<file path="config.mk">
export PLATFORM = asap7
export DESIGN_NAME = mult_seq_ctrl
export DESIGN_NICKNAME = d
export VERILOG_FILES = /design/src/rtl/mult_pkg.sv /design/src/rtl/pp_mult3.sv /design/src/rtl/mult_seq_ctrl.sv
export SDC_FILE = /design/constraint.sdc
export NUM_CORES = 1
export LEC_CHECK = 0
export BUFFER_PORTS_ARGS = -buffer_cell BUFx2_ASAP7_75t_R
export CAP_MARGIN = 30
export CORE_UTILIZATION = 35
export CORNER = WC
export DETAILED_ROUTE_END_ITERATION = 16
export MAX_ROUTING_LAYER = M5
export PLACE_DENSITY_LB_ADDON = 0.3
export SYNTH_ARGS = -nofsm -noshare
export SYNTH_HDL_FRONTEND = slang
export SYNTH_SLANG_ARGS = --single-unit
export TNS_END_PERCENT = 20
</file>
<file path="constraint.sdc">
# times in ps, capacitances in fF
create_clock -name clk -period 2370 [get_ports clk]
set_input_delay 474 -clock clk [delete_from_list [all_inputs] [get_ports clk]]
set_output_delay 474 -clock clk [all_outputs]
set_load 1 [all_outputs]
</file>
<file path="src/rtl/mult_pkg.sv">
// Shared types and constants for the sequential 8x8 multiplier.
// Holds FSM state type, slice geometry and operand/term helpers.
package mult_pkg;

  typedef enum logic [1:0] {
    IDLE = 2'd0,
    CALC = 2'd1,
    DONE = 2'd2
  } state_t;

  localparam int SLICE_W  = 3;
  localparam int N_SLICES = 3;
  localparam int TERMS    = 9;
  localparam int PROD_W   = 16;

  // 2-bit top slice is zero-extended to 3 bits
  function automatic logic [SLICE_W-1:0] get_slice(
    input logic [7:0] v,
    input logic [1:0] k
  );
    logic [SLICE_W-1:0] s;
    unique case (1'b1)
      (k == 2'd0): s = v[2:0];
      (k == 2'd1): s = v[5:3];
      default:     s = {1'b0, v[7:6]};
    endcase
    return s;
  endfunction

  // term index -> {row, col}; out-of-range maps to {0,0}
  function automatic logic [3:0] idx_rc(input logic [3:0] idx);
    logic [3:0] rc;
    unique case (1'b1)
      (idx == 4'd0): rc = {2'd0, 2'd0};
      (idx == 4'd1): rc = {2'd0, 2'd1};
      (idx == 4'd2): rc = {2'd0, 2'd2};
      (idx == 4'd3): rc = {2'd1, 2'd0};
      (idx == 4'd4): rc = {2'd1, 2'd1};
      (idx == 4'd5): rc = {2'd1, 2'd2};
      (idx == 4'd6): rc = {2'd2, 2'd0};
      (idx == 4'd7): rc = {2'd2, 2'd1};
      (idx == 4'd8): rc = {2'd2, 2'd2};
      default:       rc = 4'd0;
    endcase
    return rc;
  endfunction

  // weight of a term: 3*(row+col)
  function automatic logic [3:0] term_shift(
    input logic [1:0] row,
    input logic [1:0] col
  );
    logic [3:0] s;
    s = {2'b0, row} + {2'b0, col};
    return (s << 1) + s;
  endfunction

endpackage

</file>
<file path="src/rtl/pp_mult3.sv">
// Combinational 3x3-bit unsigned multiply.
// Ports: x, y (3-bit operands), p (6-bit product).
module pp_mult3 (
  input  logic [2:0] x,
  input  logic [2:0] y,
  output logic [5:0] p
);

  assign p = {3'b0, x} * {3'b0, y};

endmodule

</file>
<file path="src/rtl/mult_seq_ctrl.sv">
// Sequential 8x8 multiplier: nine 3x3 partial products, one per cycle.
// Ports: clk, rst_n, in_valid/in_ready/a/b, out_valid/out_ready/out_p, busy.
module mult_seq_ctrl
  import mult_pkg::*;
#(
  parameter int PP_PIPE = 0
) (
  input  logic              clk,
  input  logic              rst_n,
  input  logic              in_valid,
  output logic              in_ready,
  input  logic [7:0]        a,
  input  logic [7:0]        b,
  output logic              out_valid,
  input  logic              out_ready,
  output logic [PROD_W-1:0] out_p,
  output logic              busy
);

  // with the PP register, one extra CALC cycle drains the last term
  localparam int          LAST_I = TERMS - 1 + ((PP_PIPE != 0) ? 1 : 0);
  localparam logic [3:0]  LAST   = 4'(LAST_I);

  state_t            state;
  logic [3:0]        idx;
  logic [PROD_W-1:0] acc;
  logic [7:0]        a_q;
  logic [7:0]        b_q;
  logic [5:0]        pp_q;
  logic [3:0]        pp_sh;
  logic              pp_vld;

  logic [1:0]        row;
  logic [1:0]        col;
  logic [2:0]        rs;
  logic [2:0]        cs;
  logic [5:0]        term;
  logic [3:0]        sh;
  logic [PROD_W-1:0] addend;

  always_comb begin
    {row, col} = idx_rc(idx);
    rs = get_slice(a_q, row);
    cs = get_slice(b_q, col);
    sh = term_shift(row, col);
    addend = '0;
    if (PP_PIPE != 0) begin
      if (pp_vld) addend = PROD_W'(pp_q) << pp_sh;
    end else begin
      addend = PROD_W'(term) << sh;
    end
  end

  pp_mult3 u_pp (
    .x (rs),
    .y (cs),
    .p (term)
  );

  always_ff @(posedge clk or negedge rst_n) begin
    if (!rst_n) begin
      state  <= IDLE;
      idx    <= '0;
      acc    <= '0;
      a_q    <= '0;
      b_q    <= '0;
      pp_q   <= '0;
      pp_sh  <= '0;
      pp_vld <= 1'b0;
    end else begin
      unique case (state)
        IDLE: begin
          if (in_valid) begin
            a_q    <= a;
            b_q    <= b;
            acc    <= '0;
            idx    <= '0;
            pp_q   <= '0;
            pp_sh  <= '0;
            pp_vld <= 1'b0;
            state  <= CALC;
          end
        end
        CALC: begin
          acc <= acc + addend;
          idx <= idx + 4'd1;
          if (PP_PIPE != 0) begin
            pp_q   <= term;
            pp_sh  <= sh;
            pp_vld <= (idx != 4'(TERMS));
          end
          if (idx == LAST) state <= DONE;
        end
        DONE: begin
          if (out_ready) state <= IDLE;
        end
        default: state <= IDLE;
      endcase
    end
  end

  // gated by rst_n so nothing is accepted while reset is held
  assign in_ready  = (state == IDLE) && rst_n;
  assign out_valid = (state == DONE);
  assign out_p     = out_valid ? acc : '0;
  assign busy      = (state == CALC);

endmodule

</file>
# [Yosys cells after proc, flatten, opt, wreduce, memory -nomap -nowiden]
# Cells that the tools add are included.
# Widths: inputs -> output; s select.
[classes] mux=12 addsub=4 n_shift=1 n_reduce_logical=8 eq_ne=15 multipliers=1
[ops] op="$mux 16" count=2
[ops] op="$pmux 16 s2" count=1
[ops] op="$pmux 4 s8" count=1
[ops] op="$add 16x16->16" count=1
[ops] op="$eq 4x3->1 const B" count=4
[ops] op="$shl 6x4->16" count=1
[ops] op="$pmux 3 s2" count=2
[ops] op="$eq 4x2->1 const B" count=2
[ops] op="$pmux 4 s2" count=1
[ops] op="$eq 2x1->1 const B" count=3
[ops] op="$logic_not 2->1" count=3
[ops] op="$mul 3x3->6" count=1
[ops] op="$mux 2" count=3
[ops] op="$pmux 2 s3" count=1
[ops] op="$add 4x1->4 const B" count=1
[ops] op="$add 4x3->4" count=1
[ops] op="$eq 4x1->1 const B" count=1
[ops] op="$eq 4x4->1 const B" count=1
[ops] op="$mux 4" count=1
[ops] op="$ne 2x1->1 const B" count=2
[ops] op="$reduce_and 2->1" count=2
[ops] op="$add 2x2->3" count=1
[ops] op="$reduce_and 3->1" count=1
[ops] op="$eq 2x2->1 const B" count=1
[ops] op="3 further kinds" count=3
[totals] wordCells=46 inputBits=20 regBits=38

# [Longest topological paths before layout]
# Gate-level depths: netlist of run 1.
[logic_depth] depth_word=8 ltp_mapped=22 mapped_depth_nobuf=19

# [Modules after synthesis]
# Synthesis of run 1 repeated with hierarchy kept, for this count alone.
[unflattened] cells_unflattened=429 area_unflattened_um2=53.246
[by_module_without_submodules] module="mult_seq_ctrl" n_inst=1 seq_area_each_um2=14.405 area_per_inst_um2=49.936 cells_per_inst=398
[by_module_without_submodules] module="pp_mult3" n_inst=1 seq_area_each_um2=0.000 area_per_inst_um2=3.310 cells_per_inst=31

# [Least setup slack after synthesis of run 1]
# Ideal clock, no wire load.
[synth_timing] kind="register to register" from="register idx[1]" to="register acc[15]" t_arrival_ps=1179.6 required_ps=2335.5 n_path_buf=3 slack_ps=1155.9 stages_incl_launch_ff=21 cell_sequence="DFFASRHQNx1 -> BUFx12f -> BUFx12f -> OR3x1 -> OA33x2 -> AO32x1 -> AND3x1 -> OR4x1 -> FAx1 -> NOR2x1 -> OA21x2 -> OR2x2 -> BUFx2 -> FAx1 -> FAx1 -> OA31x2 -> OA33x2 -> OR3x1 -> NAND2x1 -> OA211x2 -> AO211x2"
[synth_between] elab_chain_len=8
[synth_lines] element="start, declared" line="mult_seq_ctrl.sv:25" text="logic [3:0] idx;"
[synth_lines] element="start signal, assigned" line="mult_seq_ctrl.sv:86" text="idx <= idx + 4'd1;"
[synth_lines] element="$eq 4x4->1, or another cell as far along" line="mult_pkg.sv:42" text="(idx == 4'd8): rc = {2'd2, 2'd2};"
[synth_lines] element="$pmux 4 s8 *" line="mult_pkg.sv:33" text="unique case (1'b1)"
[synth_lines] element="$eq 2x1->1 / $logic_not 2->1 (equally long branches)" line="mult_pkg.sv:24, mult_pkg.sv:23"
[synth_lines] element="$pmux 3 s2" line="mult_pkg.sv:22" text="unique case (1'b1)"
[synth_lines] element="$mul 3x3->6" line="pp_mult3.sv:9" text="assign p = {3'b0, x} * {3'b0, y};"
[synth_lines] element="$shl 6x4->16 *" line="mult_seq_ctrl.sv:50" text="addend = PROD_W'(term) << sh;"
[synth_lines] element="$add 16x16->16 *" line="mult_seq_ctrl.sv:85" text="acc <= acc + addend;"
[synth_lines] element="$pmux 16 s2 *" line="mult_seq_ctrl.sv:71" text="unique case (state)"
[synth_lines] element="end signal, assigned" line="mult_seq_ctrl.sv:85"
[synth_lines] element="end, declared" line="mult_seq_ctrl.sv:26" text="logic [PROD_W-1:0] acc;"
# Every way passes the cells marked *; elsewhere a longest branch is shown, timed or not.
# A chain may end at the register's enable or synchronous reset.

# [Worst setup path after layout of run 1]
[layout_timing] from="register idx[3]" to="register acc[11]"
# The elaborated chain is that of the path after synthesis.

==> impl_summary.log, run 1 <==
[metrics] final hold violation count: 0
[metrics] Ports: 39
[metrics] combined area of the multi-input logic cells: 39.7 um^2
[metrics] setup slack of the most critical reg-to-reg path: 1004 ps
[metrics] pin count of the biggest net entering global routing: 34
[metrics] global routing usage on M4: 1.62%
[metrics] count of vias placed by the detailed router: 4463
[metrics] buffer count from post-CTS setup fixing: 0
[metrics] Least-Margin Pin Slew: 255 ps
[metrics] number of antenna cells inserted: 0
[metrics] I/O Buffers: 38
[metrics] Routed WL: 1.29 mm
[metrics] biggest area contributors in the synthesized netlist: DFFASRHQNx1 (24%), AO21x1 (5.8%), NOR2x1 (5.3%), AND3x1 (5.0%), OA21x2 (3.8%)
[metrics] Synth Warn #: 1
[metrics] TritonCTS clock tree: built
[metrics] worst hold-check path type: reg2reg
[metrics] Die Wd: 15.0 um
[metrics] Sequential Area: 14.4 um^2
[metrics] post-synth top area share: 24.3%
[metrics] CP Capture Type: register
[metrics] number of rows in the core area: 47
[metrics] all-layer global routing usage: 9.10%
[metrics] library cells used by synthesis: 47
[metrics] Area Overhead vs Synth: 7.97%
[metrics] signal arrival time at the worst endpoint: 1421 ps
[metrics] unrepaired setup endpoints after global routing: false
[metrics] critical path launch point type: register
[metrics] number of max-slew violations in the final report: 0
[metrics] library cell used as clock root buffer: BUFx4
[metrics] largest fanout on the critical path: 16
[metrics] routed len/inst: 2.11 um
[metrics] result of the run: finished, final reports clean
[metrics] count of state elements after synthesis: 38
[metrics] number of nets in the final layout: 541
[metrics] H-tree depth: 2
[metrics] Final Critical Period: 1366 ps
[metrics] Setup Total Neg Slack: 0 ps
[metrics] share of the clock period used by the worst path after layout: 57.7%
[metrics] post-CTS sizing: 0
[metrics] M2 routing resource usage after global routing: 16.0%
[metrics] maximum number of buffers from clock root to sink: 2
[metrics] clock slew seen by the registers of the worst setup and hold paths: 39 ps
[metrics] part of the Yosys area used for sequential elements: 24.3%
[metrics] insertion delay of the later-clocked pin in the worst-skew pair: 84 ps
[metrics] Die ar.: 226 um^2
[metrics] Worst Path Class, Setup: reg2reg
[metrics] count of TritonRoute iterations in the first routing pass: 4
[metrics] global-route wire length before repair: 2.07 mm
[metrics] number of design rule violations left after detail routing: 0
[metrics] worst path setup slack after routing: 1004 ps
[metrics] Top FF cell, synth: DFFASRHQNx1
[metrics] setup slack at placement: 1010 ps
[metrics] vias in the first global route: 4060
[metrics] die height: 15.0 um
[metrics] worst rel slew slack: 20.4%
[metrics] Fmax achieved: 732 MHz
[metrics] residual overflow from global routing: 0
[metrics] starting DRC count in detailed routing: 151
[metrics] GR Util M3: 15.1%
[metrics] required time reported for the critical path endpoint: 2424 ps
[metrics] MaxCap Viol Count: 0
[metrics] via density per instance: 7.32
[metrics] fill cell total of the finished layout: 809
[metrics] average cell area after synthesis: 0.127 um^2
[metrics] number of hold buffers added after CTS: 0
[metrics] setup violation total in the final timing report: 0
[metrics] post-synth design cell area: 59.3 um^2
[metrics] initial cell density of the core: 36.1%
[metrics] core area: 164 um^2
[metrics] Post-Syn Instances: 467
[metrics] skew final: 6.50 ps
[metrics] cell type with the highest aggregate area in the netlist: DFFASRHQNx1
[metrics] share of post-route cells with drive strength above 1: 33.3%
[metrics] fraction of registers with async set/reset: 100%
[metrics] most congested layer reported by global routing: M2
[metrics] Routed Antenna Nets: 0
[metrics] Post-DP HPWL: 1.01 mm
[metrics] global placement routability congestion: 0.640
[metrics] number of buffers created by CTS: 5
[metrics] number of clock sinks: 38
-- path summary, 6_finish.rpt --
kind	start	depth (start not counted)	end
max in group asynchronous	rst_n	2	b_q[7]
hold / removal	acc[4]	1	acc[4]
hold reg to reg	acc[4]	1	acc[4]
setup / recovery	idx[3]	17	acc[11]
setup reg to reg	idx[3]	17	acc[11]
min in group asynchronous	rst_n	1	a_q[2]
-- state kept, by name, indices dropped and copies added, names as in the netlist --
register	count
b_q	8
state	2
a_q	8
idx	4
acc	16
-- cell families (layout without fill, tap and decap cells) --
kind of cell / after synthesis / count (layout) / synth area share, %
AOI/OAI and AO/OA: 147 / 147 / 31.0
xor gates and xnor gates: 18 / 18 / 4.94
buffers and inverters: 76 / 88 / 8.78
DFF: 38 / 38 / 24.3
and+or+nand+nor: 173 / 173 / 27.2
other: 1 / 38 / 0.0737
adders and majority gates: 14 / 14 / 3.71
-- placed cells by master, fill, tap and decap left out, types with 12 or more instances in the layout --
| master | Yosys | layout |
|---|---|---|
| OA21x2 | 22 | 22 |
| XNOR2x2 | 12 | 12 |
| TIEHIx1 | 1 | 38 |
| AND2x2 | 13 | 13 |
| INVx1 | 36 | 36 |
| AND3x1 | 34 | 34 |
| OR3x1 | 23 | 23 |
| AO21x1 | 39 | 39 |
| OA211x2 | 16 | 16 |
| NOR2x1 | 36 | 36 |
| BUFx2 | 28 | 41 |
| DFFASRHQNx1 | 38 | 38 |
| NAND2x1 | 25 | 25 |
| OR2x2 | 18 | 18 |
-- critical path: stages, from the launching register on --
cell         delay, ps
DFFASRHQNx1        181
INVx3               78
OR3x1               72
OA211x2             73
AO221x1             80
AND3x1              44
OR4x1               69
FAx1               185
NOR2x1              56
OA21x2              52
AO21x1              37
AOI221x1            39
AOI221x1            83
OR5x1               92
OR4x1               66
AND3x2              37
OR4x1               63
NAND3x1             26
-- stage by stage --
| stage | instance area, um^2 | utilization [%] | hold slack, ps | cells |
|---|---|---|---|---|
| detailed placement | 63.3 | 38.5 | 104 | 603 |
| finish | 64.0 | 38.9 | 104 | 610 |
| CTS | 64.0 | 38.9 | 104 | 610 |
| global route | 64.0 | 38.9 | 109 | 610 |
| floorplan | 60.9 | - | 97.6 | 504 |
| global placement | 63.3 | 38.5 | 104 | 603 |
-- cell usage after synthesis (3+ instances only) --
cell type / count
AOI221x1: 4
NAND3x1: 5
AO32x1: 9
OA22x2: 3
AOI22x1: 4
OR3x1: 23
INVx2: 3
XNOR2x2: 12
AND2x2: 13
INVx1: 36
OA211x2: 16
OA31x2: 9
XOR2x2: 3
NAND2x1: 25
OR4x1: 6
NOR3x1: 3
OA33x2: 3
AOI211x1: 4
AO221x1: 9
AO21x1: 39
OA21x2: 22
NOR2x1: 36
BUFx12f: 3
OAI21x1: 7
OAI22x1: 4
BUFx2: 28
AOI21x1: 5
AO211x2: 4
FAx1: 5
AND3x1: 34
XNOR2x1: 3
BUFx3: 3
DFFASRHQNx1: 38
MAJx2: 9
AND4x1: 3
OR2x2: 18
-- layer usage --
layer | vias to the layer above | wire (um)
M7 | - | 0
M6 | 0 | 0
M5 | 0 | 15
M4 | 20 | 86
M3 | 242 | 682
M2 | 2485 | 501
M1 | 1716 | -
-- cell type report --
type,instances,share of cell area [%]
tie,38,2.60
timing repair buffer,41,4.67
multi-input combinational,352,61.9
clock inverter,1,0.114
inverter,40,2.85
clock buffer,6,1.07
tap,94,4.28
sequential,38,22.5
Power of run 1 is not shown: default switching activity piles up to over one toggle a cycle in this logic, so the estimate is an artifact.
==> run 2: changes to the inputs <==
- ABC_AREA: unset -> 1
- clock period: 2370 -> 1420 ps (I/O delays scaled with it)
==> run 2 against run 1 <==
Against the previous run: first-iteration DRC count fell by 30%; sequential share of layout area down 1.3 points; highest routed layer unchanged; synthesized area up 4.5%; global-route usage down 0.30 points; count of clock-buffer cells in the layout fell by 1; sequential cell count is the same.
==> impl_summary.log, run 2 <==
[metrics] Ports: 39
[metrics] worst rel slew slack: 27.4%
[metrics] result of the run: finished, final reports clean
[metrics] area after detailed placement: 67.1 um^2
[metrics] fill cell total of the finished layout: 890
[metrics] vias in the first global route: 4173
[metrics] H-tree depth: 2
[metrics] core area: 171 um^2
[metrics] fraction of registers with async set/reset: 100%
[metrics] routed len/inst: 1.80 um
[metrics] share of post-route cells with drive strength above 1: 20.9%
[metrics] WHS: 84.9 ps
[metrics] global placement routability congestion: 0.653
[metrics] skew final: 6.59 ps
[metrics] average cell area after synthesis: 0.118 um^2
[metrics] number of nets in the final layout: 613
[metrics] Least-Margin Pin Slew: 232 ps
[metrics] Largest register FFs: 16
[metrics] cell type with the highest aggregate area in the netlist: DFFASRHQNx1
[metrics] startpoint of the most critical register-to-register path: idx[0]
[metrics] post-CTS sizing: 0
[metrics] Die Wd: 15.3 um
[metrics] Setup Total Neg Slack: 0 ps
[metrics] maximum number of buffers from clock root to sink: 2
[metrics] global-route wire length before repair: 2.01 mm
[metrics] I/O Buffers: 38
[metrics] Die ar.: 234 um^2
[metrics] MaxCap Viol Count: 0
[metrics] number of buffers created by CTS: 5
[metrics] die height: 15.3 um
[metrics] number of clock sinks: 38
[metrics] Synth Warn #: 1
[metrics] number of antenna cells inserted: 0
[metrics] count of state elements after synthesis: 38
[metrics] Top FF cell, synth: DFFASRHQNx1
[metrics] biggest area contributors in the synthesized netlist: DFFASRHQNx1 (23%), OAI21x1 (11%), NOR2x1 (10%), AOI21x1 (8.5%), NAND2x1 (6.3%)
[metrics] CP Capture Type: register
[metrics] initial cell density of the core: 36.2%
[metrics] number of max-slew violations in the final report: 0
[metrics] count of vias placed by the detailed router: 4410
[metrics] critical path launch point: idx[0]
[metrics] Post-Layout Inst Area: 67.9 um^2
[metrics] Top reg by flops: acc
[metrics] library cells used by synthesis: 36
[metrics] leading cell type in the layout, fill and taps excluded: INVx1
[metrics] post-synth design cell area: 62.0 um^2
[metrics] Fmax achieved: 792 MHz
[metrics] Area Overhead vs Synth: 9.50%
[metrics] critical path launch point type: register
[metrics] final hold violation count: 0
[metrics] all-layer global routing usage: 8.80%
[metrics] Worst Path Class, Setup: reg2reg
[metrics] via density per instance: 6.44
[metrics] library cell used as clock root buffer: BUFx4
[metrics] starting DRC count in detailed routing: 106
[metrics] Routed WL: 1.24 mm
[metrics] TritonCTS clock tree: built
[metrics] startpoint of the most critical hold path: acc[8]
[metrics] pin count of the biggest net entering global routing: 34
[metrics] most used cells in the layout excluding fill and tap cells: INVx1 (76), NOR2x1 (72), OAI21x1 (57), NAND2x1 (45), AOI21x1 (45)
[metrics] count of TritonRoute iterations in the first routing pass: 3
[metrics] Routed Antenna Nets: 0
[metrics] setup violation total in the final timing report: 0
[metrics] post-synth top area share: 23.2%
[metrics] list of most frequent post-synthesis cells: INVx1 (76), NOR2x1 (72), OAI21x1 (57), AOI21x1 (45), NAND2x1 (45)
[metrics] Final Critical Period: 1263 ps
[metrics] buffer count from post-CTS setup fixing: 0
[metrics] signal arrival time at the worst endpoint: 1321 ps
[metrics] unrepaired setup endpoints after global routing: false
[metrics] required time reported for the critical path endpoint: 1478 ps
[metrics] most frequently used cell type in the post-synthesis netlist: INVx1
[metrics] Largest regs: acc (16), a_q (8), b_q (8)
[metrics] Post-Syn Instances: 527
[metrics] worst hold-check path type: reg2reg
[metrics] number of design rule violations left after detail routing: 0
[metrics] clock slew seen by the registers of the worst setup and hold paths: 39 ps
[metrics] share of the clock period used by the worst path after layout: 88.9%
[metrics] number of rows in the core area: 48
[metrics] insertion delay of the later-clocked pin in the worst-skew pair: 86 ps
[metrics] part of the Yosys area used for sequential elements: 23.2%
[metrics] Post-DP HPWL: 1.02 mm
[metrics] number of hold buffers added after CTS: 0
[metrics] largest fanout on the critical path: 12
[metrics] residual overflow from global routing: 0
run 2: area by class of cell:
type,count,area (um^2),area share (%)
clock inverter,3,0.248,0.365
sequential,38,14.4,21.2
tie,38,1.66,2.45
timing repair buffer,42,3.06,4.51
multi-input combinational,380,41.4,60.9
clock buffer,5,0.510,0.752
inverter,83,3.83,5.65
tap,96,2.80,4.12
run 2: path summary, 6_finish.rpt:
| kind | end | slack (ps) | cells after the start |
|---|---|---|---|
| min | acc[8] | 85 | 1 |
| max in group asynchronous | b_q[7] | 1052 | 2 |
| max reg2reg | acc[15] | 157 | 25 |
| min reg2reg | acc[8] | 85 | 1 |
| min in group asynchronous | acc[14] | 212 | 1 |
| max | acc[15] | 157 | 25 |
run 2: cell families after synthesis:
logic type	Yosys count	synth area share, %
other	1	0.0706
XOR/XNOR	17	4.42
adder cells (fa/ha/maj)	9	2.49
buffers and inverters	108	9.97
AND/OR/NAND/NOR	199	31.8
flip-flops	38	23.2
AO/OA/AOI/OAI	155	28.0
run 2: worst max-delay path, stage by stage (launching register included):
cell,delay (ps)
DFFASRHQNx1,168
NOR2x2,93
INVx3,54
NAND2x2,24
NAND2x1,39
NAND3x1,24
NAND2x1,33
NAND2x2,33
NAND2x1,41
INVx1,32
OAI21x1,29
AO21x1,43
FAx1,90
AND2x2,57
OAI21x1,26
AND2x2,38
NOR2x1,17
INVx1,25
FAx1,64
FAx1,97
NOR3x1,59
AOI21x1,43
NOR2x1,40
OAI21x1,25
NAND2x1,17
OAI21x1,20
run 2: stage by stage:
step	std cells	worst slack (ps)	utilization [%]
floorplan	564	331	-
global placement	677	180	39.1
detailed placement	677	160	39.1
CTS	685	156	39.6
global route	685	99.7	39.6
finish	685	157	39.6
run 2: layer usage:
| metal | routed length, um | track usage, % | up-vias |
|---|---|---|---|
| M1 | - | - | 1776 |
| M2 | 481 | 14.9 | 2444 |
| M3 | 654 | 14.6 | 168 |
| M4 | 72 | 1.68 | 22 |
| M5 | 25 | 1.37 | 0 |
| M6 | 0 | - | 0 |
| M7 | 0 | - | - |
Power of run 2 is left out for the same reason.
==> run 3: changes to the inputs <==
- CORE_MARGIN: unset -> 1.5
- RECOVER_POWER: unset -> 100
==> run 3 against run 2 <==
Against the previous run: maximum frequency decreased by 2.9%; setup slack got worse by 38 ps; routed wire length about the same; count of clock-buffer cells in the layout increased by 1; first-iteration DRC count decreased by 27%; non-clock buffer count unchanged; critical endpoint unchanged; cell count unchanged; via count decreased by 0.14%; worst hold slack got worse by 0.96 ps; critical path depth unchanged; die area increased by 13%; utilization decreased by 0.22 points.
==> impl_summary.log, run 3 (synthesized netlist as in run 2, its figures left out) <==
[metrics] result of the run: finished, final reports clean
[metrics] leading cell type in the layout, fill and taps excluded: INVx1
[metrics] critical path launch point: idx[0]
[metrics] Die ar.: 266 um^2
[metrics] final hold violation count: 0
[metrics] worst rel slew slack: 28.6%
[metrics] routed len/inst: 1.80 um
[metrics] signal arrival time at the worst endpoint: 1356 ps
[metrics] library cell used as clock root buffer: BUFx4
[metrics] TritonCTS clock tree: built
[metrics] starting DRC count in detailed routing: 77
[metrics] Top reg by flops: acc
[metrics] endpoint of the lowest-slack register-to-register path: acc[15]
[metrics] startpoint of the most critical hold path: acc[8]
[metrics] startpoint of the most critical register-to-register path: idx[0]
[metrics] critical path launch point type: register
[metrics] worst hold-check path type: reg2reg
[metrics] Least-Margin Pin Slew: 228 ps
[metrics] number of rows in the core area: 48
[metrics] number of clock sinks: 38
[metrics] share of post-route cells with drive strength above 1: 20.4%
[metrics] routed length on M4: 70 um
[metrics] required time reported for the critical path endpoint: 1475 ps
[metrics] Worst Path Class, Setup: reg2reg
[metrics] die height: 16.3 um
[metrics] M3 WL post-DR: 639 um
[metrics] Routed Antenna Nets: 0
[metrics] post-CTS sizing: 0
[metrics] I/O Buffers: 38
[metrics] pin count of the biggest net entering global routing: 34
[metrics] skew final: 6.21 ps
[metrics] residual overflow from global routing: 0
[metrics] most used cells in the layout excluding fill and tap cells: INVx1 (76), NOR2x1 (75), OAI21x1 (57), NAND2x1 (45), AOI21x1 (45)
[metrics] worst path setup slack after routing: 119 ps
[metrics] CP Capture Type: register
[metrics] number of antenna cells inserted: 0
[metrics] Largest regs: acc (16), a_q (8), b_q (8)
[metrics] number of buffers created by CTS: 5
[metrics] number of nets in the final layout: 613
[metrics] Post-Layout Inst Area: 67.8 um^2
[metrics] reg2reg path depth: 25
[metrics] fill cell total of the finished layout: 889
[metrics] maximum number of buffers from clock root to sink: 2
[metrics] Sequential Area: 14.4 um^2
[metrics] core area: 172 um^2
[metrics] number of design rule violations left after detail routing: 0
[metrics] Largest register FFs: 16
[metrics] via density per instance: 6.43
[metrics] H-tree depth: 2
[metrics] global placement routability congestion: 0.633
[metrics] insertion delay of the later-clocked pin in the worst-skew pair: 84 ps
[metrics] global-route wire length before repair: 2.02 mm
[metrics] number of hold buffers added after CTS: 0
[metrics] worst hold path cell count: 1
[metrics] worst hold path endpoint: acc[8]
[metrics] count of TritonRoute iterations in the first routing pass: 3
[metrics] Setup Total Neg Slack: 0 ps
[metrics] buffer count from post-CTS setup fixing: 0
[metrics] unrepaired setup endpoints after global routing: false
[metrics] combined area of the multi-input logic cells: 41.2 um^2
[metrics] vias in the first global route: 4223
[metrics] count of vias placed by the detailed router: 4404
[metrics] number of max-slew violations in the final report: 0
[metrics] all-layer global routing usage: 7.55%
[metrics] setup slack at placement: 157 ps
[metrics] Routed WL: 1.23 mm
[metrics] setup slack of the most critical reg-to-reg path: 119 ps
[metrics] Ports: 39
[metrics] Area Overhead vs Synth: 9.34%
[metrics] setup violation total in the final timing report: 0
[metrics] share of the clock period used by the worst path after layout: 91.6%
[metrics] Post-DP HPWL: 1.04 mm
[metrics] highest routed layer: M5
[metrics] area after detailed placement: 67.1 um^2
[metrics] Die Wd: 16.3 um
[metrics] MaxCap Viol Count: 0
[metrics] largest fanout on the critical path: 12
[metrics] WHS: 83.9 ps
[metrics] initial cell density of the core: 36.0%
[metrics] M2 wire length: 492 um
[metrics] Final Critical Period: 1301 ps
[metrics] clock slew seen by the registers of the worst setup and hold paths: 36 ps
[metrics] Fmax achieved: 769 MHz
## run 3: critical path: stages (launching register included)
cell         delay, ps
DFFASRHQNx1        162
NOR2x1             126
INVx3               64
NAND2x2             26
NAND2x1             39
NAND2x1             23
OAI21x1             24
NAND2x1             34
NAND2x1             45
INVx1               31
OAI21x1             29
AO21x1              43
FAx1                95
AND2x2              59
OAI21x1             25
AND2x2              38
NOR2x1              17
INVx1               25
FAx1                66
FAx1                95
NOR3x1              56
AOI21x1             42
NOR2x1              39
OAI21x1             25
NAND2x1             18
OAI21x1             20
## run 3: stage by stage
step                      std cells  utilization (%)
after floorplan                 564                -
after global placement          677             39.0
after detailed placement        677             39.0
after CTS                       685             39.5
after global routing            685             39.4
final                           685             39.4
## run 3: layout make-up
cell class | count | area share (%)
multi-input combinational | 380 | 60.8
sequential | 38 | 21.3
inverter | 83 | 5.66
timing repair buffer | 42 | 4.52
tap | 96 | 4.13
tie | 38 | 2.45
clock buffer | 6 | 1.01
clock inverter | 2 | 0.215
## run 3: worst max path at each step
stage | end | slack (ps) | cells after the start
floorplan | acc[15] | 331 | 26
global placement | acc[15] | 179 | 25
detailed placement | acc[15] | 157 | 25
CTS | acc[15] | 154 | 25
global route | acc[15] | 53 | 24
finish | acc[15] | 119 | 25
## run 3: metal layers
layer  GRT usage, %  vias up
M7                -        -
M4             1.52       22
M2             12.6     2472
M3             12.5      133
M5             1.25        0
M6                -        0
M1                -     1777
Power of run 3 is left out for the same reason.
